Note: the PDK is modified. The flow below ran on ASAP7 with modified .lib files, in which the cells' delays, pin capacitances and power were randomly rescaled. The results are therefore not those of the original ASAP7. The other PDK files (.lef, .gds, wire RC) are unchanged.

**src/rtl/pipeline_perf_monitor.sv**
```systemverilog
// Performance monitor: counts cycles and event strobes during a run, stops at MAX_CYCLES,
// registered select/read port. Optional counter saturation enabled by PERF_MON_SAT_EN.
module pipeline_perf_monitor #(
   parameter int unsigned NUM_EVT    = 4,
   parameter int unsigned CNT_W      = 32,
   parameter int unsigned SEL_W      = 4,
   parameter int unsigned MAX_CYCLES = 500
) (
   input  logic               clk,
   input  logic               rst,
   input  logic               start,
   input  logic               clear,
   input  logic [NUM_EVT-1:0] evt_i,
   input  logic               rd_en_i,
   input  logic [SEL_W-1:0]   rd_sel_i,
   output logic [CNT_W-1:0]   rd_data_o,
   output logic               rd_valid_o,
   output logic [CNT_W-1:0]   cycle_o,
   output logic               running_o,
   output logic               limit_hit_o,
   output logic [NUM_EVT:0]   sat_o
);

   localparam logic [CNT_W-1:0] MAX_C = CNT_W'(MAX_CYCLES);

   typedef enum logic [1:0] {
      ST_IDLE = 2'd0,
      ST_RUN  = 2'd1,
      ST_DONE = 2'd2
   } state_e;

   state_e           state_q, state_d;
   logic             running_q, running_d;
   logic             limit_q, limit_d;
   logic [CNT_W-1:0] cycle_q, cycle_d;
   logic [CNT_W-1:0] evt_cnt_q [NUM_EVT];
   logic [CNT_W-1:0] evt_cnt_d [NUM_EVT];
   logic [CNT_W-1:0] rd_data_q, rd_data_d;
   logic             rd_valid_q, rd_valid_d;
   logic [CNT_W-1:0] rd_mux;
   logic             count_en;
`ifdef PERF_MON_SAT_EN
   logic [NUM_EVT:0] sat_q, sat_d;
`endif

   // The edge that takes IDLE into RUN already counts, so counting keys off start, not state.
   assign count_en = !clear && start && (state_q != ST_DONE);

   // Counter next-values
   always_comb begin
      cycle_d = cycle_q;
      for (int k = 0; k < NUM_EVT; k++) evt_cnt_d[k] = evt_cnt_q[k];
`ifdef PERF_MON_SAT_EN
      sat_d = sat_q;
      if (count_en) begin
         if (&cycle_q) sat_d[NUM_EVT] = 1'b1;
         else          cycle_d = cycle_q + CNT_W'(1);
         for (int k = 0; k < NUM_EVT; k++) begin
            if (evt_i[k]) begin
               if (&evt_cnt_q[k]) sat_d[k] = 1'b1;
               else               evt_cnt_d[k] = evt_cnt_q[k] + CNT_W'(1);
            end
         end
      end
      if (clear) sat_d = '0;
`else
      if (count_en) begin
         cycle_d = cycle_q + CNT_W'(1);
         for (int k = 0; k < NUM_EVT; k++) begin
            if (evt_i[k]) evt_cnt_d[k] = evt_cnt_q[k] + CNT_W'(1);
         end
      end
`endif
      if (clear) begin
         cycle_d = '0;
         for (int k = 0; k < NUM_EVT; k++) evt_cnt_d[k] = '0;
      end
   end

   // Next-state logic
   always_comb begin
      state_d = state_q;
      if (clear) begin
         state_d = ST_IDLE;
      end else begin
         case (state_q)
            ST_IDLE: if (start) state_d = (cycle_d == MAX_C) ? ST_DONE : ST_RUN;
            ST_RUN: begin
               if (!start)                 state_d = ST_IDLE;
               else if (cycle_d == MAX_C)  state_d = ST_DONE;
            end
            ST_DONE: state_d = ST_DONE;
            default: state_d = ST_IDLE;
         endcase
      end
   end

   // Status outputs decoded from the next state so they leave straight from flops
   always_comb begin
      running_d = 1'b0;
      limit_d   = 1'b0;
      case (state_d)
         ST_RUN:  running_d = 1'b1;
         ST_DONE: limit_d   = 1'b1;
         default: ;
      endcase
   end

   // Read mux returns the pre-increment value; out-of-range selects read as zero
   always_comb begin
      rd_mux = '0;
      for (int k = 0; k < NUM_EVT; k++) begin
         if (rd_sel_i == SEL_W'(k)) rd_mux = evt_cnt_q[k];
      end
      if (rd_sel_i == SEL_W'(NUM_EVT)) rd_mux = cycle_q;
   end

   always_comb begin
      rd_valid_d = rd_en_i;
      rd_data_d  = rd_en_i ? rd_mux : rd_data_q;
   end

   // State register
   always_ff @(posedge clk) begin
      if (rst) begin
         state_q   <= ST_IDLE;
         running_q <= 1'b0;
         limit_q   <= 1'b0;
      end else begin
         state_q   <= state_d;
         running_q <= running_d;
         limit_q   <= limit_d;
      end
   end

   // Counter and read-port registers
   always_ff @(posedge clk) begin
      if (rst) begin
         cycle_q    <= '0;
         for (int k = 0; k < NUM_EVT; k++) evt_cnt_q[k] <= '0;
         rd_data_q  <= '0;
         rd_valid_q <= 1'b0;
`ifdef PERF_MON_SAT_EN
         sat_q      <= '0;
`endif
      end else begin
         cycle_q    <= cycle_d;
         for (int k = 0; k < NUM_EVT; k++) evt_cnt_q[k] <= evt_cnt_d[k];
         rd_data_q  <= rd_data_d;
         rd_valid_q <= rd_valid_d;
`ifdef PERF_MON_SAT_EN
         sat_q      <= sat_d;
`endif
      end
   end

   assign rd_data_o   = rd_data_q;
   assign rd_valid_o  = rd_valid_q;
   assign cycle_o     = cycle_q;
   assign running_o   = running_q;
   assign limit_hit_o = limit_q;
`ifdef PERF_MON_SAT_EN
   assign sat_o       = sat_q;
`else
   assign sat_o       = '0;
`endif

endmodule
```
**config.mk**
```make
export PLATFORM = asap7
export DESIGN_NAME = pipeline_perf_monitor
export DESIGN_NICKNAME = d
export VERILOG_FILES = /design/src/rtl/pipeline_perf_monitor.sv
export SDC_FILE = /design/constraint.sdc
export NUM_CORES = 1
export LEC_CHECK = 0
export ABC_CLOCK_PERIOD_IN_PS = 400
export BUFFER_PORTS_ARGS = -buffer_cell BUFx4_ASAP7_75t_R
export CAP_MARGIN = 40
export CORE_MARGIN = 0.5
export CORE_UTILIZATION = 50
export CORNER = TC
export CTS_BUF_LIST = BUFx4_ASAP7_75t_R BUFx8_ASAP7_75t_R
export DETAILED_ROUTE_END_ITERATION = 10
export GPL_TIMING_DRIVEN = 1
export PLACE_DENSITY = 0.68
export SYNTH_ARGS = -nofsm -noshare
export SYNTH_HDL_FRONTEND = slang
export SYNTH_SLANG_ARGS = --single-unit
export TC_NLDM_LIB_FILES = /design/modified/asap7sc7p5t_AO_RVT_TT_nldm_211120.lib /design/modified/asap7sc7p5t_INVBUF_RVT_TT_nldm_220122.lib /design/modified/asap7sc7p5t_OA_RVT_TT_nldm_211120.lib /design/modified/asap7sc7p5t_SIMPLE_RVT_TT_nldm_211120.lib /design/modified/asap7sc7p5t_SEQ_RVT_TT_nldm_220123.lib
```
**constraint.sdc**
```tcl
# times in ps, capacitances in fF
create_clock -name clk -period 400 [get_ports clk]
set_input_delay 20 -clock clk [delete_from_list [all_inputs] [get_ports clk]]
set_output_delay 20 -clock clk [all_outputs]
set_load 5 [all_outputs]
```
**asap7_excerpts/config.mk**
```make
# Excerpt of asap7/config.mk
# The design's config.mk overrides what is set with ?=.
export DONT_USE_CELLS          = *x1p*_ASAP7* *xp*_ASAP7*
export DONT_USE_CELLS          += SDF* ICG*
export MIN_ROUTING_LAYER       ?= M2
export MIN_CLK_ROUTING_LAYER   ?= M4
export MAX_ROUTING_LAYER       ?= M7
```
**asap7_excerpts/tech.lef**
```lef
# Excerpt of asap7/lef/asap7_tech_1x_201209.lef
LAYER M2
  TYPE ROUTING ;
  DIRECTION HORIZONTAL ;
  WIDTH 0.018 ;
  PITCH 0.045 0.036 ;
END M2
LAYER M3
  TYPE ROUTING ;
  DIRECTION VERTICAL ;
  PITCH 0.036 ;
  WIDTH 0.018 ;
END M3
LAYER M4
  TYPE ROUTING ;
  DIRECTION HORIZONTAL ;
  PITCH 0.048 ;
  WIDTH 0.024 ;
END M4
LAYER M5
  TYPE ROUTING ;
  DIRECTION VERTICAL ;
  PITCH 0.048 ;
  WIDTH 0.024 ;
END M5
LAYER M6
  TYPE ROUTING ;
  DIRECTION HORIZONTAL ;
  PITCH 0.064 ;
  WIDTH 0.032 ;
END M6
LAYER M7
  TYPE ROUTING ;
  DIRECTION VERTICAL ;
  PITCH 0.064 ;
  WIDTH 0.032 ;
  TYPE ROUTING ;
  DIRECTION VERTICAL ;
END M7
# Excerpt of asap7/lef/asap7sc7p5t_28_R_1x_220121a.lef
SITE asap7sc7p5t
  CLASS CORE ;
  SIZE 0.054 BY 0.270 ;
END asap7sc7p5t
```
**asap7_excerpts/setRC.tcl**
```tcl
# Excerpt of asap7/setRC.tcl
# Resistance in kohm and capacitance in fF, per um of wire. Final timing uses extracted values instead.
set_layer_rc -layer M2 -resistance 4.62311E-02 -capacitance 1.84542E-01
set_layer_rc -layer M3 -resistance 3.63251E-02 -capacitance 1.53955E-01
set_layer_rc -layer M4 -resistance 2.03083E-02 -capacitance 1.89434E-01
set_layer_rc -layer M5 -resistance 1.93005E-02 -capacitance 1.71593E-01
set_layer_rc -layer M6 -resistance 1.18619E-02 -capacitance 1.76146E-01
set_layer_rc -layer M7 -resistance 1.25311E-02 -capacitance 1.47030E-01
set_wire_rc -signal -resistance 3.23151E-02 -capacitance 1.73323E-01
set_wire_rc -clock -resistance 5.13971E-02 -capacitance 1.44549E-01
```
**asap7_excerpts/modified/cells.lib**
```liberty
/* Modified .lib (not the original ASAP7 values) */
/* An excerpt, not the whole library; the values are the modified ones that the flow read. It holds,
   for a selection of cell families, the type with the most total area after synthesis of run 1.
   Some cells of the worst setup path after layout of run 1 are included. Delay tables are given for
   some arcs of that path, cut to the rows and columns near its slews and loads. Where several
   tables fit an arc's edges, the slowest sets its delay; tables that set no delay on this path are
   left out. The other tables are samples, cut to their first index points. All files have the units
   and conditions of the first. Other cells, attributes and tables are omitted. */
/* /design/modified/asap7sc7p5t_AO_RVT_TT_nldm_211120.lib (modified) */
library (asap7sc7p5t_AO_RVT_TT_nldm_211120) {
  delay_model : table_lookup;
  capacitive_load_unit (1,ff);
  leakage_power_unit : "1pW";
  time_unit : "1ps";
  voltage_unit : "1V";
  nom_voltage : 0.7;
  lu_table_template (delay_template_7x7_x1) {
    variable_1 : input_net_transition;
    variable_2 : total_output_net_capacitance;
  }
  cell (AO211x2_ASAP7_75t_R) {
    area : 0.23328;
    pin (Y) {
      direction : output;
      function : "(A1 * A2) + (B) + (C)";
      max_capacitance : 92.16;
      timing () {
        related_pin : "A2";
        timing_sense : positive_unate;
        timing_type : combinational;
        cell_fall (delay_template_7x7_x1) {
          index_1 ("5, 10");
          index_2 ("5.76, 11.52, 23.04");
          values ( \
            "29.4853, 38.4487, 55.3907", \
            "30.6464, 39.6143, 56.5553" \
          );
        }
      }
    }
    pin (A1) {
      direction : input;
      capacitance : 0.768954;
      rise_capacitance : 0.756266;
      fall_capacitance : 0.768954;
    }
    pin (A2) {
      direction : input;
      capacitance : 0.724531;
      rise_capacitance : 0.718074;
      fall_capacitance : 0.724531;
    }
    pin (B) {
      direction : input;
      capacitance : 0.697114;
      rise_capacitance : 0.685471;
      fall_capacitance : 0.697114;
    }
    pin (C) {
      direction : input;
      capacitance : 0.730889;
      rise_capacitance : 0.730889;
      fall_capacitance : 0.729339;
    }
  }
  cell (AOI211x1_ASAP7_75t_R) {
    area : 0.17496;
    leakage_power () {
      value : 51.2253;
    }
    pin (Y) {
      direction : output;
      function : "(!A1 * !B * !C) + (!A2 * !B * !C)";
      max_capacitance : 46.08;
    }
    pin (A1) {
      direction : input;
      capacitance : 0.698149;
      rise_capacitance : 0.691357;
      fall_capacitance : 0.698149;
    }
    pin (A2) {
      direction : input;
      capacitance : 0.769299;
      rise_capacitance : 0.755883;
      fall_capacitance : 0.769299;
    }
    pin (B) {
      direction : input;
      capacitance : 0.748571;
      rise_capacitance : 0.736919;
      fall_capacitance : 0.748571;
    }
    pin (C) {
      direction : input;
      capacitance : 0.819561;
      rise_capacitance : 0.819561;
      fall_capacitance : 0.818983;
    }
  }
}
/* /design/modified/asap7sc7p5t_INVBUF_RVT_TT_nldm_220122.lib (modified) */
library (asap7sc7p5t_INVBUF_RVT_TT_nldm_211120) {
  lu_table_template (delay_template_7x7_x1) {
    variable_1 : input_net_transition;
    variable_2 : total_output_net_capacitance;
  }
  cell (BUFx2_ASAP7_75t_R) {
    area : 0.0729;
    leakage_power () {
      value : 125.512;
    }
    pin (Y) {
      direction : output;
      function : "A";
      max_capacitance : 92.16;
      timing () {
        related_pin : "A";
        timing_sense : positive_unate;
        timing_type : combinational;
        cell_rise (delay_template_7x7_x1) {
          index_1 ("5, 10, 20");
          index_2 ("1.44, 2.88");
          values ( \
            "16.7963, 20.0848", \
            "18.5594, 21.7788", \
            "21.7635, 25.0047" \
          );
        }
      }
    }
    pin (A) {
      direction : input;
      capacitance : 0.443452;
      rise_capacitance : 0.443452;
      fall_capacitance : 0.443411;
    }
  }
  cell (INVx1_ASAP7_75t_R) {
    area : 0.04374;
    leakage_power () {
      value : 39.3923;
    }
    pin (Y) {
      direction : output;
      function : "!A";
      max_capacitance : 46.08;
    }
    pin (A) {
      direction : input;
      capacitance : 0.464946;
      rise_capacitance : 0.464946;
      fall_capacitance : 0.464735;
    }
  }
  cell (INVx2_ASAP7_75t_R) {
    area : 0.05832;
    pin (Y) {
      direction : output;
      function : "!A";
      max_capacitance : 92.16;
      timing () {
        related_pin : "A";
        timing_sense : negative_unate;
        timing_type : combinational;
        cell_fall (delay_template_7x7_x1) {
          index_1 ("10, 20, 40");
          index_2 ("1.44, 2.88");
          values ( \
            "4.31274, 5.80523", \
            "5.6611, 7.65667", \
            "7.43388, 10.1921" \
          );
        }
      }
    }
    pin (A) {
      direction : input;
      capacitance : 0.894607;
      rise_capacitance : 0.894607;
      fall_capacitance : 0.893708;
    }
  }
}
/* /design/modified/asap7sc7p5t_OA_RVT_TT_nldm_211120.lib (modified) */
library (asap7sc7p5t_OA_RVT_TT_nldm_211120) {
  lu_table_template (delay_template_7x7_x1) {
    variable_1 : input_net_transition;
    variable_2 : total_output_net_capacitance;
  }
  cell (OA222x2_ASAP7_75t_R) {
    area : 0.17496;
    leakage_power () {
      value : 120.936;
    }
    pin (Y) {
      direction : output;
      function : "(A1 * B1 * C1) + (A1 * B1 * C2) + (A1 * B2 * C1) + (A1 * B2 * C2) + (A2 * B1 * C1) + (A2 * B1 * C2) + (A2 * B2 * C1) + (A2 * B2 * C2)";
      max_capacitance : 92.16;
      timing () {
        related_pin : "A1";
        timing_sense : positive_unate;
        timing_type : combinational;
        cell_rise (delay_template_7x7_x1) {
          index_1 ("5, 10, 20");
          index_2 ("1.44, 2.88");
          values ( \
            "19.9608, 22.7036", \
            "20.7842, 23.5316", \
            "22.5264, 25.2718" \
          );
        }
      }
    }
    pin (A1) {
      direction : input;
      capacitance : 0.524273;
      rise_capacitance : 0.524168;
      fall_capacitance : 0.524273;
    }
    pin (A2) {
      direction : input;
      capacitance : 0.485433;
      rise_capacitance : 0.479375;
      fall_capacitance : 0.485433;
    }
    pin (B1) {
      direction : input;
      capacitance : 0.484691;
      rise_capacitance : 0.484691;
      fall_capacitance : 0.478953;
    }
    pin (B2) {
      direction : input;
      capacitance : 0.444032;
      rise_capacitance : 0.443207;
      fall_capacitance : 0.444032;
    }
    pin (C1) {
      direction : input;
      capacitance : 0.488149;
      rise_capacitance : 0.488149;
      fall_capacitance : 0.481693;
    }
    pin (C2) {
      direction : input;
      capacitance : 0.458516;
      rise_capacitance : 0.458516;
      fall_capacitance : 0.458184;
    }
  }
}
/* /design/modified/asap7sc7p5t_SIMPLE_RVT_TT_nldm_211120.lib (modified) */
library (asap7sc7p5t_SIMPLE_RVT_TT_nldm_211120) {
  lu_table_template (delay_template_7x7_x1) {
    variable_1 : input_net_transition;
    variable_2 : total_output_net_capacitance;
  }
  power_lut_template (power_template_7x7_x1) {
    variable_1 : input_transition_time;
    variable_2 : total_output_net_capacitance;
  }
  cell (AND2x2_ASAP7_75t_R) {
    area : 0.08748;
    pin (Y) {
      direction : output;
      function : "(A * B)";
      max_capacitance : 92.16;
      timing () {
        related_pin : "B";
        timing_sense : positive_unate;
        timing_type : combinational;
        cell_rise (delay_template_7x7_x1) {
          index_1 ("5, 10");
          index_2 ("1.44, 2.88");
          values ( \
            "16.0915, 19.0898", \
            "17.4649, 20.4573" \
          );
        }
      }
    }
    pin (A) {
      direction : input;
      capacitance : 0.420494;
      rise_capacitance : 0.420494;
      fall_capacitance : 0.40899;
    }
    pin (B) {
      direction : input;
      capacitance : 0.4579;
      rise_capacitance : 0.457642;
      fall_capacitance : 0.4579;
    }
  }
  cell (AND3x1_ASAP7_75t_R) {
    area : 0.08748;
    leakage_power () {
      value : 69.5244;
    }
    pin (Y) {
      direction : output;
      function : "(A * B * C)";
      max_capacitance : 46.08;
      internal_power () {
        related_pin : "C";
        rise_power (power_template_7x7_x1) {
          index_1 ("5, 10, 20");
          index_2 ("0.72, 1.44, 2.88");
          values ( \
            "0.13461, 0.140482, 0.146793", \
            "0.130183, 0.135786, 0.142135", \
            "0.123657, 0.128741, 0.131895" \
          );
        }
      }
    }
    pin (A) {
      direction : input;
      capacitance : 0.513087;
      rise_capacitance : 0.512519;
      fall_capacitance : 0.513087;
    }
    pin (B) {
      direction : input;
      capacitance : 0.481123;
      rise_capacitance : 0.481123;
      fall_capacitance : 0.470758;
    }
    pin (C) {
      direction : input;
      capacitance : 0.480492;
      rise_capacitance : 0.480492;
      fall_capacitance : 0.469171;
    }
  }
  cell (NAND2x1_ASAP7_75t_R) {
    area : 0.08748;
    leakage_power () {
      value : 41.056;
    }
    pin (Y) {
      direction : output;
      function : "(!A) + (!B)";
      max_capacitance : 46.08;
      timing () {
        related_pin : "A";
        timing_sense : negative_unate;
        timing_type : combinational;
        cell_rise (delay_template_7x7_x1) {
          index_1 ("5, 10, 20");
          index_2 ("0.72, 1.44");
          values ( \
            "7.1602, 9.2055", \
            "8.34382, 10.4563", \
            "10.868, 12.9406" \
          );
        }
      }
    }
    pin (A) {
      direction : input;
      capacitance : 1.0595;
      rise_capacitance : 1.0595;
      fall_capacitance : 1.02075;
    }
    pin (B) {
      direction : input;
      capacitance : 1.05965;
      rise_capacitance : 1.05806;
      fall_capacitance : 1.05965;
    }
  }
  cell (NOR2x1_ASAP7_75t_R) {
    area : 0.08748;
    leakage_power () {
      value : 47.5964;
    }
    pin (Y) {
      direction : output;
      function : "(!A * !B)";
      max_capacitance : 46.08;
      timing () {
        related_pin : "A";
        timing_sense : negative_unate;
        timing_type : combinational;
        cell_rise (delay_template_7x7_x1) {
          index_1 ("5, 10, 20");
          index_2 ("0.72, 1.44");
          values ( \
            "6.93212, 9.02769", \
            "8.05518, 10.1673", \
            "9.83828, 12.1885" \
          );
        }
      }
    }
    pin (A) {
      direction : input;
      capacitance : 0.901224;
      rise_capacitance : 0.867369;
      fall_capacitance : 0.901224;
    }
    pin (B) {
      direction : input;
      capacitance : 0.915462;
      rise_capacitance : 0.915462;
      fall_capacitance : 0.913239;
    }
  }
  cell (OR3x1_ASAP7_75t_R) {
    area : 0.08748;
    leakage_power () {
      value : 62.2355;
    }
    pin (Y) {
      direction : output;
      function : "(A) + (B) + (C)";
      max_capacitance : 46.08;
      internal_power () {
        related_pin : "C";
        rise_power (power_template_7x7_x1) {
          index_1 ("5, 10");
          index_2 ("0.72, 1.44, 2.88");
          values ( \
            "0.0821086, 0.085544, 0.088508", \
            "0.0790813, 0.0824528, 0.0859546" \
          );
        }
      }
    }
    pin (A) {
      direction : input;
      capacitance : 0.520528;
      rise_capacitance : 0.520528;
      fall_capacitance : 0.518683;
    }
    pin (B) {
      direction : input;
      capacitance : 0.486695;
      rise_capacitance : 0.476734;
      fall_capacitance : 0.486695;
    }
    pin (C) {
      direction : input;
      capacitance : 0.486946;
      rise_capacitance : 0.476056;
      fall_capacitance : 0.486946;
    }
  }
  cell (OR5x1_ASAP7_75t_R) {
    area : 0.11664;
    pin (Y) {
      direction : output;
      function : "(A) + (B) + (C) + (D) + (E)";
      max_capacitance : 46.08;
      timing () {
        related_pin : "D";
        timing_sense : positive_unate;
        timing_type : combinational;
        cell_fall (delay_template_7x7_x1) {
          index_1 ("40, 80, 160");
          index_2 ("2.88, 5.76, 11.52");
          values ( \
            "45.4987, 54.0375, 68.8413", \
            "49.6346, 58.2688, 73.1117", \
            "55.5579, 64.4172, 79.5362" \
          );
        }
      }
      timing () {
        related_pin : "E";
        timing_sense : positive_unate;
        timing_type : combinational;
        cell_fall (delay_template_7x7_x1) {
          index_1 ("10, 20, 40");
          index_2 ("0.72, 1.44, 2.88, 5.76");
          values ( \
            "33.5017, 36.7567, 42.0026, 50.5426", \
            "34.8587, 38.1174, 43.359, 51.8977", \
            "37.1847, 40.4533, 45.6875, 54.2251" \
          );
        }
      }
    }
    pin (A) {
      direction : input;
      capacitance : 0.454662;
      rise_capacitance : 0.454662;
      fall_capacitance : 0.453461;
    }
    pin (B) {
      direction : input;
      capacitance : 0.413307;
      rise_capacitance : 0.403177;
      fall_capacitance : 0.413307;
    }
    pin (C) {
      direction : input;
      capacitance : 0.411845;
      rise_capacitance : 0.401425;
      fall_capacitance : 0.411845;
    }
    pin (D) {
      direction : input;
      capacitance : 0.4124;
      rise_capacitance : 0.402196;
      fall_capacitance : 0.4124;
    }
    pin (E) {
      direction : input;
      capacitance : 0.445231;
      rise_capacitance : 0.434288;
      fall_capacitance : 0.445231;
    }
  }
  cell (TIELOx1_ASAP7_75t_R) {
    area : 0.04374;
    leakage_power () {
      value : 1.17547;
    }
    pin (L) {
      direction : output;
      function : "0";
    }
  }
  cell (XOR2x2_ASAP7_75t_R) {
    area : 0.16038;
    leakage_power () {
      value : 134.005;
    }
    pin (Y) {
      direction : output;
      function : "(A * !B) + (!A * B)";
      max_capacitance : 92.16;
      timing () {
        related_pin : "B";
        timing_sense : negative_unate;
        timing_type : combinational;
        when : "A";
        cell_rise (delay_template_7x7_x1) {
          index_1 ("20, 40");
          index_2 ("1.44, 2.88");
          values ( \
            "27.9272, 30.7318", \
            "32.2756, 35.129" \
          );
        }
      }
    }
    pin (A) {
      direction : input;
      capacitance : 0.856378;
      rise_capacitance : 0.780407;
      fall_capacitance : 0.856378;
    }
    pin (B) {
      direction : input;
      capacitance : 0.903989;
      rise_capacitance : 0.903989;
      fall_capacitance : 0.896833;
    }
  }
}
/* /design/modified/asap7sc7p5t_SEQ_RVT_TT_nldm_220123.lib (modified) */
library (asap7sc7p5t_SEQ_RVT_TT_nldm_220123) {
  lu_table_template (delay_template_7x7) {
    variable_1 : input_net_transition;
    variable_2 : total_output_net_capacitance;
  }
  power_lut_template (passive_power_template_7x1) {
    variable_1 : input_transition_time;
  }
  cell (DFFHQNx1_ASAP7_75t_R) {
    area : 0.2916;
    leakage_power () {
      value : 105.679;
    }
    pin (QN) {
      direction : output;
      function : "IQN";
      max_capacitance : 46.08;
      timing () {
        related_pin : "CLK";
        timing_sense : non_unate;
        timing_type : rising_edge;
        cell_rise (delay_template_7x7) {
          index_1 ("5, 10, 20");
          index_2 ("1.44, 2.88");
          values ( \
            "43.9947, 50.7407", \
            "45.4662, 52.2136", \
            "48.237, 54.9836" \
          );
        }
      }
    }
    pin (CLK) {
      direction : input;
      capacitance : 0.370294;
      rise_capacitance : 0.370084;
      fall_capacitance : 0.370294;
      internal_power () {
        when : "(!D * !QN)";
        fall_power (passive_power_template_7x1) {
          index_1 ("5, 10, 20");
          values ( \
            "0.591052, 0.587517, 0.581441" \
          );
        }
      }
    }
    pin (D) {
      direction : input;
      capacitance : 0.435881;
      rise_capacitance : 0.435881;
      fall_capacitance : 0.433451;
    }
    ff (IQN,IQNN) {
      clocked_on : "CLK";
      next_state : "!D";
    }
  }
}
```
Results with the modified .lib:
Word-level counts from Yosys, hierarchy flattened

Memories as Yosys holds them, arrays and structs flattened.
Index checks and enable logic that the tools add are counted.
W data, S select, Z words.

Add/subtract/negate cells: 5
Equality and inequality tests: 10
Muxes and demuxes: 28
Bitwise gates (word level): 4
Reduce and logical (&&, ||, !) cells: 5

Operators by type and width:

| kind                    | number |
|---|---|
| $mux W32                | 15 |
| $mux W128               | 2 |
| $add A32 B1 Y32 const B | 5 |
| $eq A32 B9 Y1 const B   | 1 |
| $mux W2                 | 5 |
| $eq A4 B2 Y1 const B    | 2 |
| $pmux W2 S3             | 1 |
| $mux W1                 | 5 |
| $eq A2 B1 Y1 const B    | 2 |
| $eq A2 B2 Y1 const B    | 2 |
| $eq A4 B1 Y1 const B    | 1 |
| $eq A4 B3 Y1 const B    | 1 |
| $logic_not A4 Y1        | 1 |
| $or A1 B1 Y1            | 4 |
| $logic_and A1 B1 Y1     | 2 |
| $logic_not A2 Y1        | 1 |
| $ne A2 B2 Y1 const B    | 1 |
| $logic_not A1 Y1        | 1 |

Flip-flop bits (word level): 69
Bits in writable memories: 128
Input bits: 13
Logic and storage cells: 59
Memories: 1

Memory list:

| name      | depth | width | rd ports | clocked after memory_dff | write ports | RTL line | source |
|---|---|---|---|---|---|---|---|
| evt_cnt_q | 4     | 32    | 4        | 0                        | 4           | 36       | `logic [CNT_W-1:0] evt_cnt_q [NUM_EVT];` |

Logic depth before layout (Yosys ltp)

Gate-level depths: netlist of run 1.

Word-level depth: 12
Mapped depth: 11
Mapped depth without buffers: 8

Worst setup path before layout of run 1

OpenSTA, ideal clock, no wires.

Path kind: flip-flop to flip-flop
Start: reg state_q[1]
End: mem evt_cnt_q[3][31]
Setup time: 11.7 ps
Arrival: 298.1 ps
Data required time: 388.3 ps
Slack: 90.2 ps
Cell stages (with the launch flop): 11
Buffers on the path: 2
Clock period less this slack: 309.8 ps
Cells stage by stage: DFFHQNx1 > INVx2 > AO211x2 > OR4x1 > BUFx3 > OR5x1 > BUFx3 > OR5x1 > OR4x1 > XOR2x2 > AND2x2

RTL lines:

| element                | RTL line | source |
|---|---|---|
| from (decl)            | 32       | `state_e state_q, state_d;` |
| from (signal assigned) | 130      | `state_q <= state_d;` |
| to (decl)              | 36       |  |

The excerpt's cells in the synthesized netlist of run 1

Cells by type:

| cell                          | number | area (sq um) |
|---|---|---|
| DFFHQNx1                      | 195    | 56.862 |
| AND3x1                        | 125    | 10.935 |
| OR3x1                         | 83     | 7.261 |
| XOR2x2                        | 45     | 7.217 |
| AOI211x1                      | 33     | 5.774 |
| BUFx2                         | 78     | 5.686 |
| AND2x2                        | 64     | 5.599 |
| OA222x2                       | 32     | 5.599 |
| NAND2x1                       | 56     | 4.899 |
| INVx1                         | 81     | 3.543 |
| OR5x1                         | 24     | 2.799 |
| NOR2x1                        | 14     | 1.225 |
| AO211x2                       | 1      | 0.233 |
| INVx2                         | 1      | 0.058 |
| TIELOx1                       | 1      | 0.044 |
| types not in the excerpt (17) | 248    | 28.154 |
| total                         | 1,081  | 145.887 |

Worst setup path after layout of run 1, arc by arc

Extracted parasitics: loads include the wires, and delays are computed at the effective capacitance, not at the whole load.

Path kind: flip-flop to flip-flop
Clock arrival at the launching flip-flop: 73.8 ps

Arcs:

| cell     | arc       | transitions  | wire delay to the input (ps) | slew at the input (ps) | fanout | load capacitance (fF) | cell delay (ps) | output arrival (ps) |
|---|---|---|---|---|---|---|---|---|
| DFFHQNx1 | CLK -> QN | rise -> rise | 0.0                          | 16.9                   | 4      | 2.62                  | 52.8            | 126.6 |
| INVx2    | A -> Y    | rise -> fall | 0.1                          | 29.9                   | 2      | 1.46                  | 6.5             | 133.3 |
| AO211x2  | A2 -> Y   | fall -> fall | 0.1                          | 7.0                    | 18     | 12.90                 | 38.9            | 172.2 |
| OR5x1    | D -> Y    | fall -> fall | 2.8                          | 48.2                   | 6      | 4.12                  | 49.7            | 224.7 |
| OR5x1    | C -> Y    | fall -> fall | 0.6                          | 30.4                   | 5      | 4.16                  | 46.7            | 272.0 |
| OR5x1    | E -> Y    | fall -> fall | 0.7                          | 30.6                   | 4      | 3.15                  | 45.2            | 317.8 |
| OR5x1    | E -> Y    | fall -> fall | 0.4                          | 24.9                   | 3      | 2.61                  | 42.9            | 361.1 |
| XOR2x2   | B -> Y    | fall -> rise | 0.1                          | 22.0                   | 1      | 0.50                  | 26.5            | 387.8 |
| AND2x2   | B -> Y    | rise -> rise | 0.0                          | 6.7                    | 1      | 0.51                  | 14.6            | 402.4 |

Arrival: 402.4 ps
Data required time: 463.0 ps
Slack: 60.6 ps

Results with the modified .lib:
==> results of run 1 <==
per-stage QoR:
step	utilization, %	worst slack (ps)	hold WS (ps)	instances
finish	54.4	60.6	4.51	1256
global route	54.4	54.6	1.54	1256
CTS	54.4	64.3	3.44	1256
detailed placement	52.7	62.6	45.4	1213
global placement	52.6	64.2	45.6	1212
floorplan	-	90.2	31.4	1085
metal layers:
metal	vias up	wire (um)
M6	0	0
M1	3930	-
M3	577	1480
M5	0	48
M2	5679	1300
M7	-	0
M4	82	229
registers in the layout (all words and copies together), names as in the netlist:
signal	flops
evt_cnt_q	128
cycle_o	32
rd_data_o	32
rd_valid_o	1
running_o	1
state_q	1
path summary, 6_finish.rpt:
| check | startpoint | to | cells past startpoint |
|---|---|---|---|
| hold / removal | evt_i[3] | evt_cnt_q[3][0] | 4 |
| setup / recovery | state_q[1] | evt_cnt_q[0][27] | 8 |
| setup reg to reg | state_q[1] | evt_cnt_q[0][27] | 8 |
| hold reg to reg | evt_cnt_q[1][22] | evt_cnt_q[1][22] | 1 |
cells in the final DEF, fill, tap and decap left out, types with 6 or more instances in the layout:
| master | instances |
|---|---|
| OR5x1 | 24 |
| OA22x2 | 32 |
| OA222x2 | 32 |
| OR2x2 | 43 |
| BUFx8 | 16 |
| NAND2x1 | 56 |
| OR3x1 | 83 |
| BUFx4 | 82 |
| INVx1 | 81 |
| OR4x1 | 63 |
| BUFx2 | 12 |
| AOI211x1 | 33 |
| AO21x1 | 8 |
| OAI21x1 | 44 |
| AND2x2 | 64 |
| DFFHQNx1 | 195 |
| NOR2x1 | 14 |
| INVx3 | 6 |
| AND3x1 | 125 |
| XOR2x2 | 45 |
| OA211x2 | 14 |
| XNOR2x2 | 18 |
cell usage after synthesis (2+ instances only):
library cell  number
NAND2x1           56
AND4x1             2
AND5x1             2
AOI211x1          33
AO21x1             8
OA211x2           14
OR3x1             83
OR4x2              2
OA21x2             5
AOI21x1            5
OAI21x1           44
OA22x2            32
XOR2x2            45
BUFx3              4
BUFx2             78
DFFHQNx1         195
BUFx6f             3
OA222x2           32
AND2x2            64
OR2x2             43
NOR2x1            14
OR4x1             63
XNOR2x2           18
AND3x1           125
OR5x1             24
INVx1             81
critical path, stage by stage, from the launching register on:
cell      delay [ps]
DFFHQNx1          53
INVx2              7
AO211x2           39
OR5x1             50
OR5x1             47
OR5x1             45
OR5x1             43
XOR2x2            27
AND2x2            15
cell type report:
class / instances / area [um^2]
tie cells: 5 / 0.219
well taps: 126 / 3.67
repair buffers: 99 / 9.99
clock buffers: 19 / 3.11
multi-input cells: 718 / 78.9
flip-flops and latches: 195 / 56.9
clock inverters: 12 / 1.06
fillers: 1554 / 132
inverters: 82 / 3.60
repair_timing:
item,in CTS,in global routing
setup endpoints to repair,0,0
hold buffers,12,0
resized for setup,0,0
hold endpoints to repair,32,0
cell families after synthesis:
kind of cell	synth area share (%)
other	0.0300
flip-flops	39.0
buffers and inverters	6.91
AND/OR/NAND/NOR	30.1
XOR/XNOR	6.93
AO/OA/AOI/OAI	17.1
where the power goes:
part | total [uW] | internal [uW] | switching, uW
clock | 365 | 190 | 176
combinational | 65.0 | 26.6 | 38.4
sequential | 603 | 600 | 3.21
total | 1030 | 816 | 217
==> impl_metrics.env, run 1 <==
export IMPL_run_status="finished, final reports clean"
export IMPL_die_y_um=18.1
export IMPL_drc=0
export IMPL_power_density_nw_per_um2=6560
export IMPL_via_count=10300
export IMPL_place_hpwl_um=2230
export IMPL_clkSinkCount=195
export IMPL_cp_start_kind="flip-flop"
export IMPL_hold_viol_final=0
export IMPL_reg2reg_slack_ps=61
export IMPL_min_delay_path_class="primary input to flip-flop"
export IMPL_cts_buffers=17
export IMPL_htreeDepth=4
export IMPL_drv_slew=0
export IMPL_routedWlPerCell_um=2.44
export IMPL_initial_core_util_pct=50.4
export IMPL_drt_iter0_drc=272
export IMPL_viasPerCell=8.18
export IMPL_ant_nets=0
export IMPL_finClkSkew_ps=5.70
export IMPL_wl_um=3060
export IMPL_synth_top_area_share_pct=39.0
export IMPL_setup_viol_count_final=0
export IMPL_period_minus_slack_ps=339
export IMPL_root_buffer="BUFx4"
export IMPL_maxCapViolCount=0
export IMPL_numPortBuffers=79
export IMPL_area_growth_pct=7.91
export IMPL_grtUsageTotal_pct=11.4
export IMPL_use_m3_pct=22.3
export IMPL_grt_max_degree=57
export IMPL_final_nets=1131
export IMPL_fmax_mhz=2950
export IMPL_place_congestion=0.584
export IMPL_insertedDiodeCount=0
export IMPL_finalInstanceArea_um2=157
export IMPL_synth_largest_area_cell="DFFHQNx1"
export IMPL_rsz0062_at_grt="no"
export IMPL_required_ps=463
export IMPL_grt_pass1_wl_um=4740
export IMPL_total_power_uw=1030
export IMPL_cts_setup_buffers=0
export IMPL_cts_tree="done"
export IMPL_syn_area_um2=146
export IMPL_critPathCaptureType="flip-flop"
export IMPL_grt_m4_usage_pct=2.25
export IMPL_synth_flop_cell="DFFHQNx1"
export IMPL_synth_area_top_cells="DFFHQNx1 (39%), AND3x1 (7.5%), OR3x1 (5.0%)"
export IMPL_timing_final_crit_share_pct=84.9
export IMPL_pin_count=85
export IMPL_crit_arrival_ps=402
export IMPL_tightest_slew_ps=163
export IMPL_clkLatencyLatePin_ps=76
export IMPL_drive_gt1_share_pct=34.4
export IMPL_dpl_cell_area_um2=152
export IMPL_overflow=0
export IMPL_firstDrtPassIters=4
export IMPL_ir_drop_uv=2680
export IMPL_synth_seq_cells=195
export IMPL_cp_max_fo=18
export IMPL_maxSlewHeadroom_pct=49.0
export IMPL_cts_buffer_depth=2
export IMPL_tns_ps=0
export IMPL_use_m2_pct=29.5
export IMPL_async_flop_share_pct=0
export IMPL_grt_pass1_vias=9067
export IMPL_die_x_um=18.1
export IMPL_syn_inst=1081
export IMPL_core_um2=289
export IMPL_p_leak_uw=0.0912
export IMPL_yosysWarnings=1
export IMPL_avgSynthCellArea_um2=0.135
export IMPL_die_area_um2=327
export IMPL_synth_seq_area_share_pct=39.0
export IMPL_critPathKind="flip-flop to flip-flop"
export IMPL_num_rows=63
export IMPL_clkSlewWorstSetupHoldPaths_ps=17
export IMPL_synth_cell_types=32
export IMPL_grt_busiest_layer="M2"
(Power assumes the default switching activity.)
==> inputs of run 2 (changes only) <==
--- a/config.mk
+++ b/config.mk
@@ -5,7 +5,8 @@
 export SDC_FILE = /design/constraint.sdc
 export NUM_CORES = 1
 export LEC_CHECK = 0
-export ABC_CLOCK_PERIOD_IN_PS = 400
+export ABC_AREA = 1
+export ABC_CLOCK_PERIOD_IN_PS = 295
 export BUFFER_PORTS_ARGS = -buffer_cell BUFx4_ASAP7_75t_R
 export CAP_MARGIN = 40
 export CORE_MARGIN = 0.5
@@ -14,7 +15,7 @@
 export CTS_BUF_LIST = BUFx4_ASAP7_75t_R BUFx8_ASAP7_75t_R
 export DETAILED_ROUTE_END_ITERATION = 10
 export GPL_TIMING_DRIVEN = 1
-export PLACE_DENSITY = 0.68
+export PLACE_DENSITY = 0.7
 export SYNTH_ARGS = -nofsm -noshare
 export SYNTH_HDL_FRONTEND = slang
 export SYNTH_SLANG_ARGS = --single-unit
==> constraint.sdc (replaced) <==
# times in ps, capacitances in fF
create_clock -name clk -period 295 [get_ports clk]
set_input_delay 14.75 -clock clk [delete_from_list [all_inputs] [get_ports clk]]
set_output_delay 14.75 -clock clk [all_outputs]
set_load 5 [all_outputs]
Results with the modified .lib:
==> run 2 against run 1 <==
Critical path depth increased by 1; synthesized cell count increased by 53%; largest cell class unchanged; global-route usage increased by 0.67 points; maximum frequency increased by 27%; clock skew increased by 0.55 ps; non-clock buffer count increased by 14; sequential share of layout area decreased by 7.0 points; combinational power increased by 83%.
==> impl_metrics.env, run 2 <==
export IMPL_grt_pass1_vias=12000
export IMPL_tns_ps=0
export IMPL_initial_core_util_pct=50.5
export IMPL_fillers=1970
export IMPL_seqCellArea_um2=56.9
export IMPL_place_hpwl_um=3140
export IMPL_die_y_um=20.3
export IMPL_syn_area_um2=185
export IMPL_drv_slew=0
export IMPL_grt_pass1_wl_um=6260
export IMPL_synth_area_top_cells="DFFHQNx1 (31%), NAND2x1 (10%), INVx1 (7.5%)"
export IMPL_drt_iter0_drc=284
export IMPL_p_leak_uw=0.100
export IMPL_top_register="evt_cnt_q"
export IMPL_grtUsageTotal_pct=12.1
export IMPL_path_delay_family="buffers and inverters"
export IMPL_cts_buffer_depth=2
export IMPL_place_congestion=0.586
export IMPL_drive_gt1_share_pct=15.3
export IMPL_cts_buffers=17
export IMPL_yosysMostFrequentCell="INVx1"
export IMPL_htreeDepth=4
export IMPL_path_depth=9
export IMPL_tightest_slew_ps=131
export IMPL_cts_tree="done"
export IMPL_via_count=13400
export IMPL_viasPerCell=7.39
export IMPL_whs_path_depth=6
export IMPL_worst_path_buf_inv=4
export IMPL_final_cell_mix="INVx1 (319), NAND2x1 (215), DFFHQNx1 (195)"
export IMPL_avgSynthCellArea_um2=0.112
export IMPL_slowest_delay_ps=59
export IMPL_rsz0062_at_grt="no"
export IMPL_maxSlewHeadroom_pct=59.2
export IMPL_firstDrtPassIters=4
export IMPL_core_um2=367
export IMPL_maxCapViolCount=0
export IMPL_grt_max_degree=51
export IMPL_synth_largest_area_cell="DFFHQNx1"
export IMPL_crit_arrival_ps=335
export IMPL_critPathCaptureType="flip-flop"
export IMPL_cpMostUsedCell="INVx1"
export IMPL_cts_hold_buf=17
export IMPL_clkSlewWorstSetupHoldPaths_ps=18
export IMPL_numPortBuffers=79
export IMPL_pre_cts_ws_ps=28.7
export IMPL_fmax_mhz=3740
export IMPL_finClkSkew_ps=6.24
export IMPL_final_nets=1672
export IMPL_pin_count=85
export IMPL_die_area_um2=410
export IMPL_clkLatencyLatePin_ps=78
export IMPL_ant_nets=0
export IMPL_timing_final_crit_share_pct=90.6
export IMPL_whs_ps=4.98
export IMPL_multiInputGateArea_um2=105
export IMPL_num_rows=71
export IMPL_insertedDiodeCount=0
export IMPL_root_buffer="BUFx4"
export IMPL_overflow=0
export IMPL_final_common_cell="INVx1"
export IMPL_setup_viol_count_final=0
export IMPL_die_x_um=20.3
export IMPL_largest_register_ffs=128
export IMPL_cp_max_fo=17
export IMPL_cp_start_kind="flip-flop"
export IMPL_cts_repair_resized=0
export IMPL_clkSinkCount=195
export IMPL_syn_inst=1649
export IMPL_critPathKind="flip-flop to flip-flop"
export IMPL_setup_ws_ps=27.9
export IMPL_area_growth_pct=5.47
export IMPL_synth_top_cells_by_count="INVx1 (319), NAND2x1 (215), DFFHQNx1 (195), NOR2x1 (155), BUFx2 (120)"
export IMPL_hold_viol_final=0
export IMPL_period_minus_slack_ps=267
export IMPL_crit_slowest_cell="INVx1"
export IMPL_required_ps=363
export IMPL_run_status="finished, final reports clean"
export IMPL_synth_top_area_share_pct=30.7
export IMPL_routedWlPerCell_um=2.24
export IMPL_cts_setup_buffers=0
export IMPL_power_density_nw_per_um2=7390
export IMPL_synth_seq_cells=195
export IMPL_async_flop_share_pct=0
export IMPL_synth_cell_types=35
export IMPL_min_delay_path_class="primary input to flip-flop"
export IMPL_yosysWarnings=1
export IMPL_wl_um=4060
export IMPL_worst_r2r_path_depth=9
export IMPL_synth_flop_cell="DFFHQNx1"
export IMPL_synth_seq_area_share_pct=30.7
export IMPL_total_power_uw=1450
export IMPL_ir_drop_uv=3030
export IMPL_drc=0
export IMPL_path_cells="INVx2 > NOR2x1 > NOR2x2 > NAND2x2 > BUFx3 > INVx1 > NAND2x1 > AO221x1 > INVx1"
-- run 2: cell count changes after synthesis, sizes merged, moves of 37 or more --
cell / previous run / this run
INV: 82 / 326
NAND2: 56 / 225
NOR2: 14 / 162
AO21: 8 / 81
OAI21: 44 / 103
OR3: 83 / 37
AND2: 65 / 22
AND3: 125 / 83
BUF: 85 / 126
OR4: 65 / 24
AOI21: 5 / 43
NOR3: 0 / 37
XOR2: 45 / 8
-- run 2: routing by layer --
layer	share of wire [%]	wire length (um)	track usage, %	vias to the layer above
M7	0	0	0	-
M4	9.6	388	2.73	68
M6	0	0	0	0
M1	-	-	-	5295
M2	40	1620	29.7	7266
M5	1.5	62	1.99	0
M3	49	1990	24.4	740
-- run 2: final timing paths --
path / start / end / slack [ps]
max reg2reg: running_o / evt_cnt_q[0][1] / 28
min reg2reg: evt_cnt_q[0][5] / evt_cnt_q[0][5] / 47
max: running_o / evt_cnt_q[0][1] / 28
min: rst / cycle_o[2] / 5
-- run 2: cells by family after synthesis --
logic type | share of synthesized area [%]
AO/OA/AOI/OAI | 21.5
XOR/XNOR | 0.692
buffers and inverters | 12.8
flip-flops | 30.7
other | 0.0236
AND/OR/NAND/NOR | 34.3
-- run 2: area by class of cell --
type,instances,share of cell area [%]
multi-input combinational,1001,53.5
sequential,195,29.1
inverter,326,7.36
timing repair buffer,113,5.73
tap,142,2.12
clock buffer,20,1.71
clock inverter,8,0.358
tie,5,0.112
-- run 2: metrics by stage --
step	instance area (um^2)	util, %	cells
after floorplan	186	-	1653
final	196	53.2	1810
after global placement	190	51.8	1765
after detailed placement	190	51.8	1765
after global routing	196	53.2	1810
after CTS	196	53.2	1810
-- run 2: worst reg2reg max path, stage delays in order (launching register included) --
cell and delay [ps]:
DFFHQNx1 50, INVx2 8, NOR2x1 15, NOR2x2 21, NAND2x2 12, BUFx3 38
INVx1 67, NAND2x1 17, AO221x1 28, INVx1 5
-- run 2: power breakdown --
group / switching, uW / leakage, uW / internal, uW / total, uW
Clock: 239 / 0.00480 / 268 / 508
Sequential: 5.75 / 0.0197 / 812 / 818
Combinational: 68.4 / 0.0759 / 50.4 / 119
Total: 314 / 0.100 / 1130 / 1450
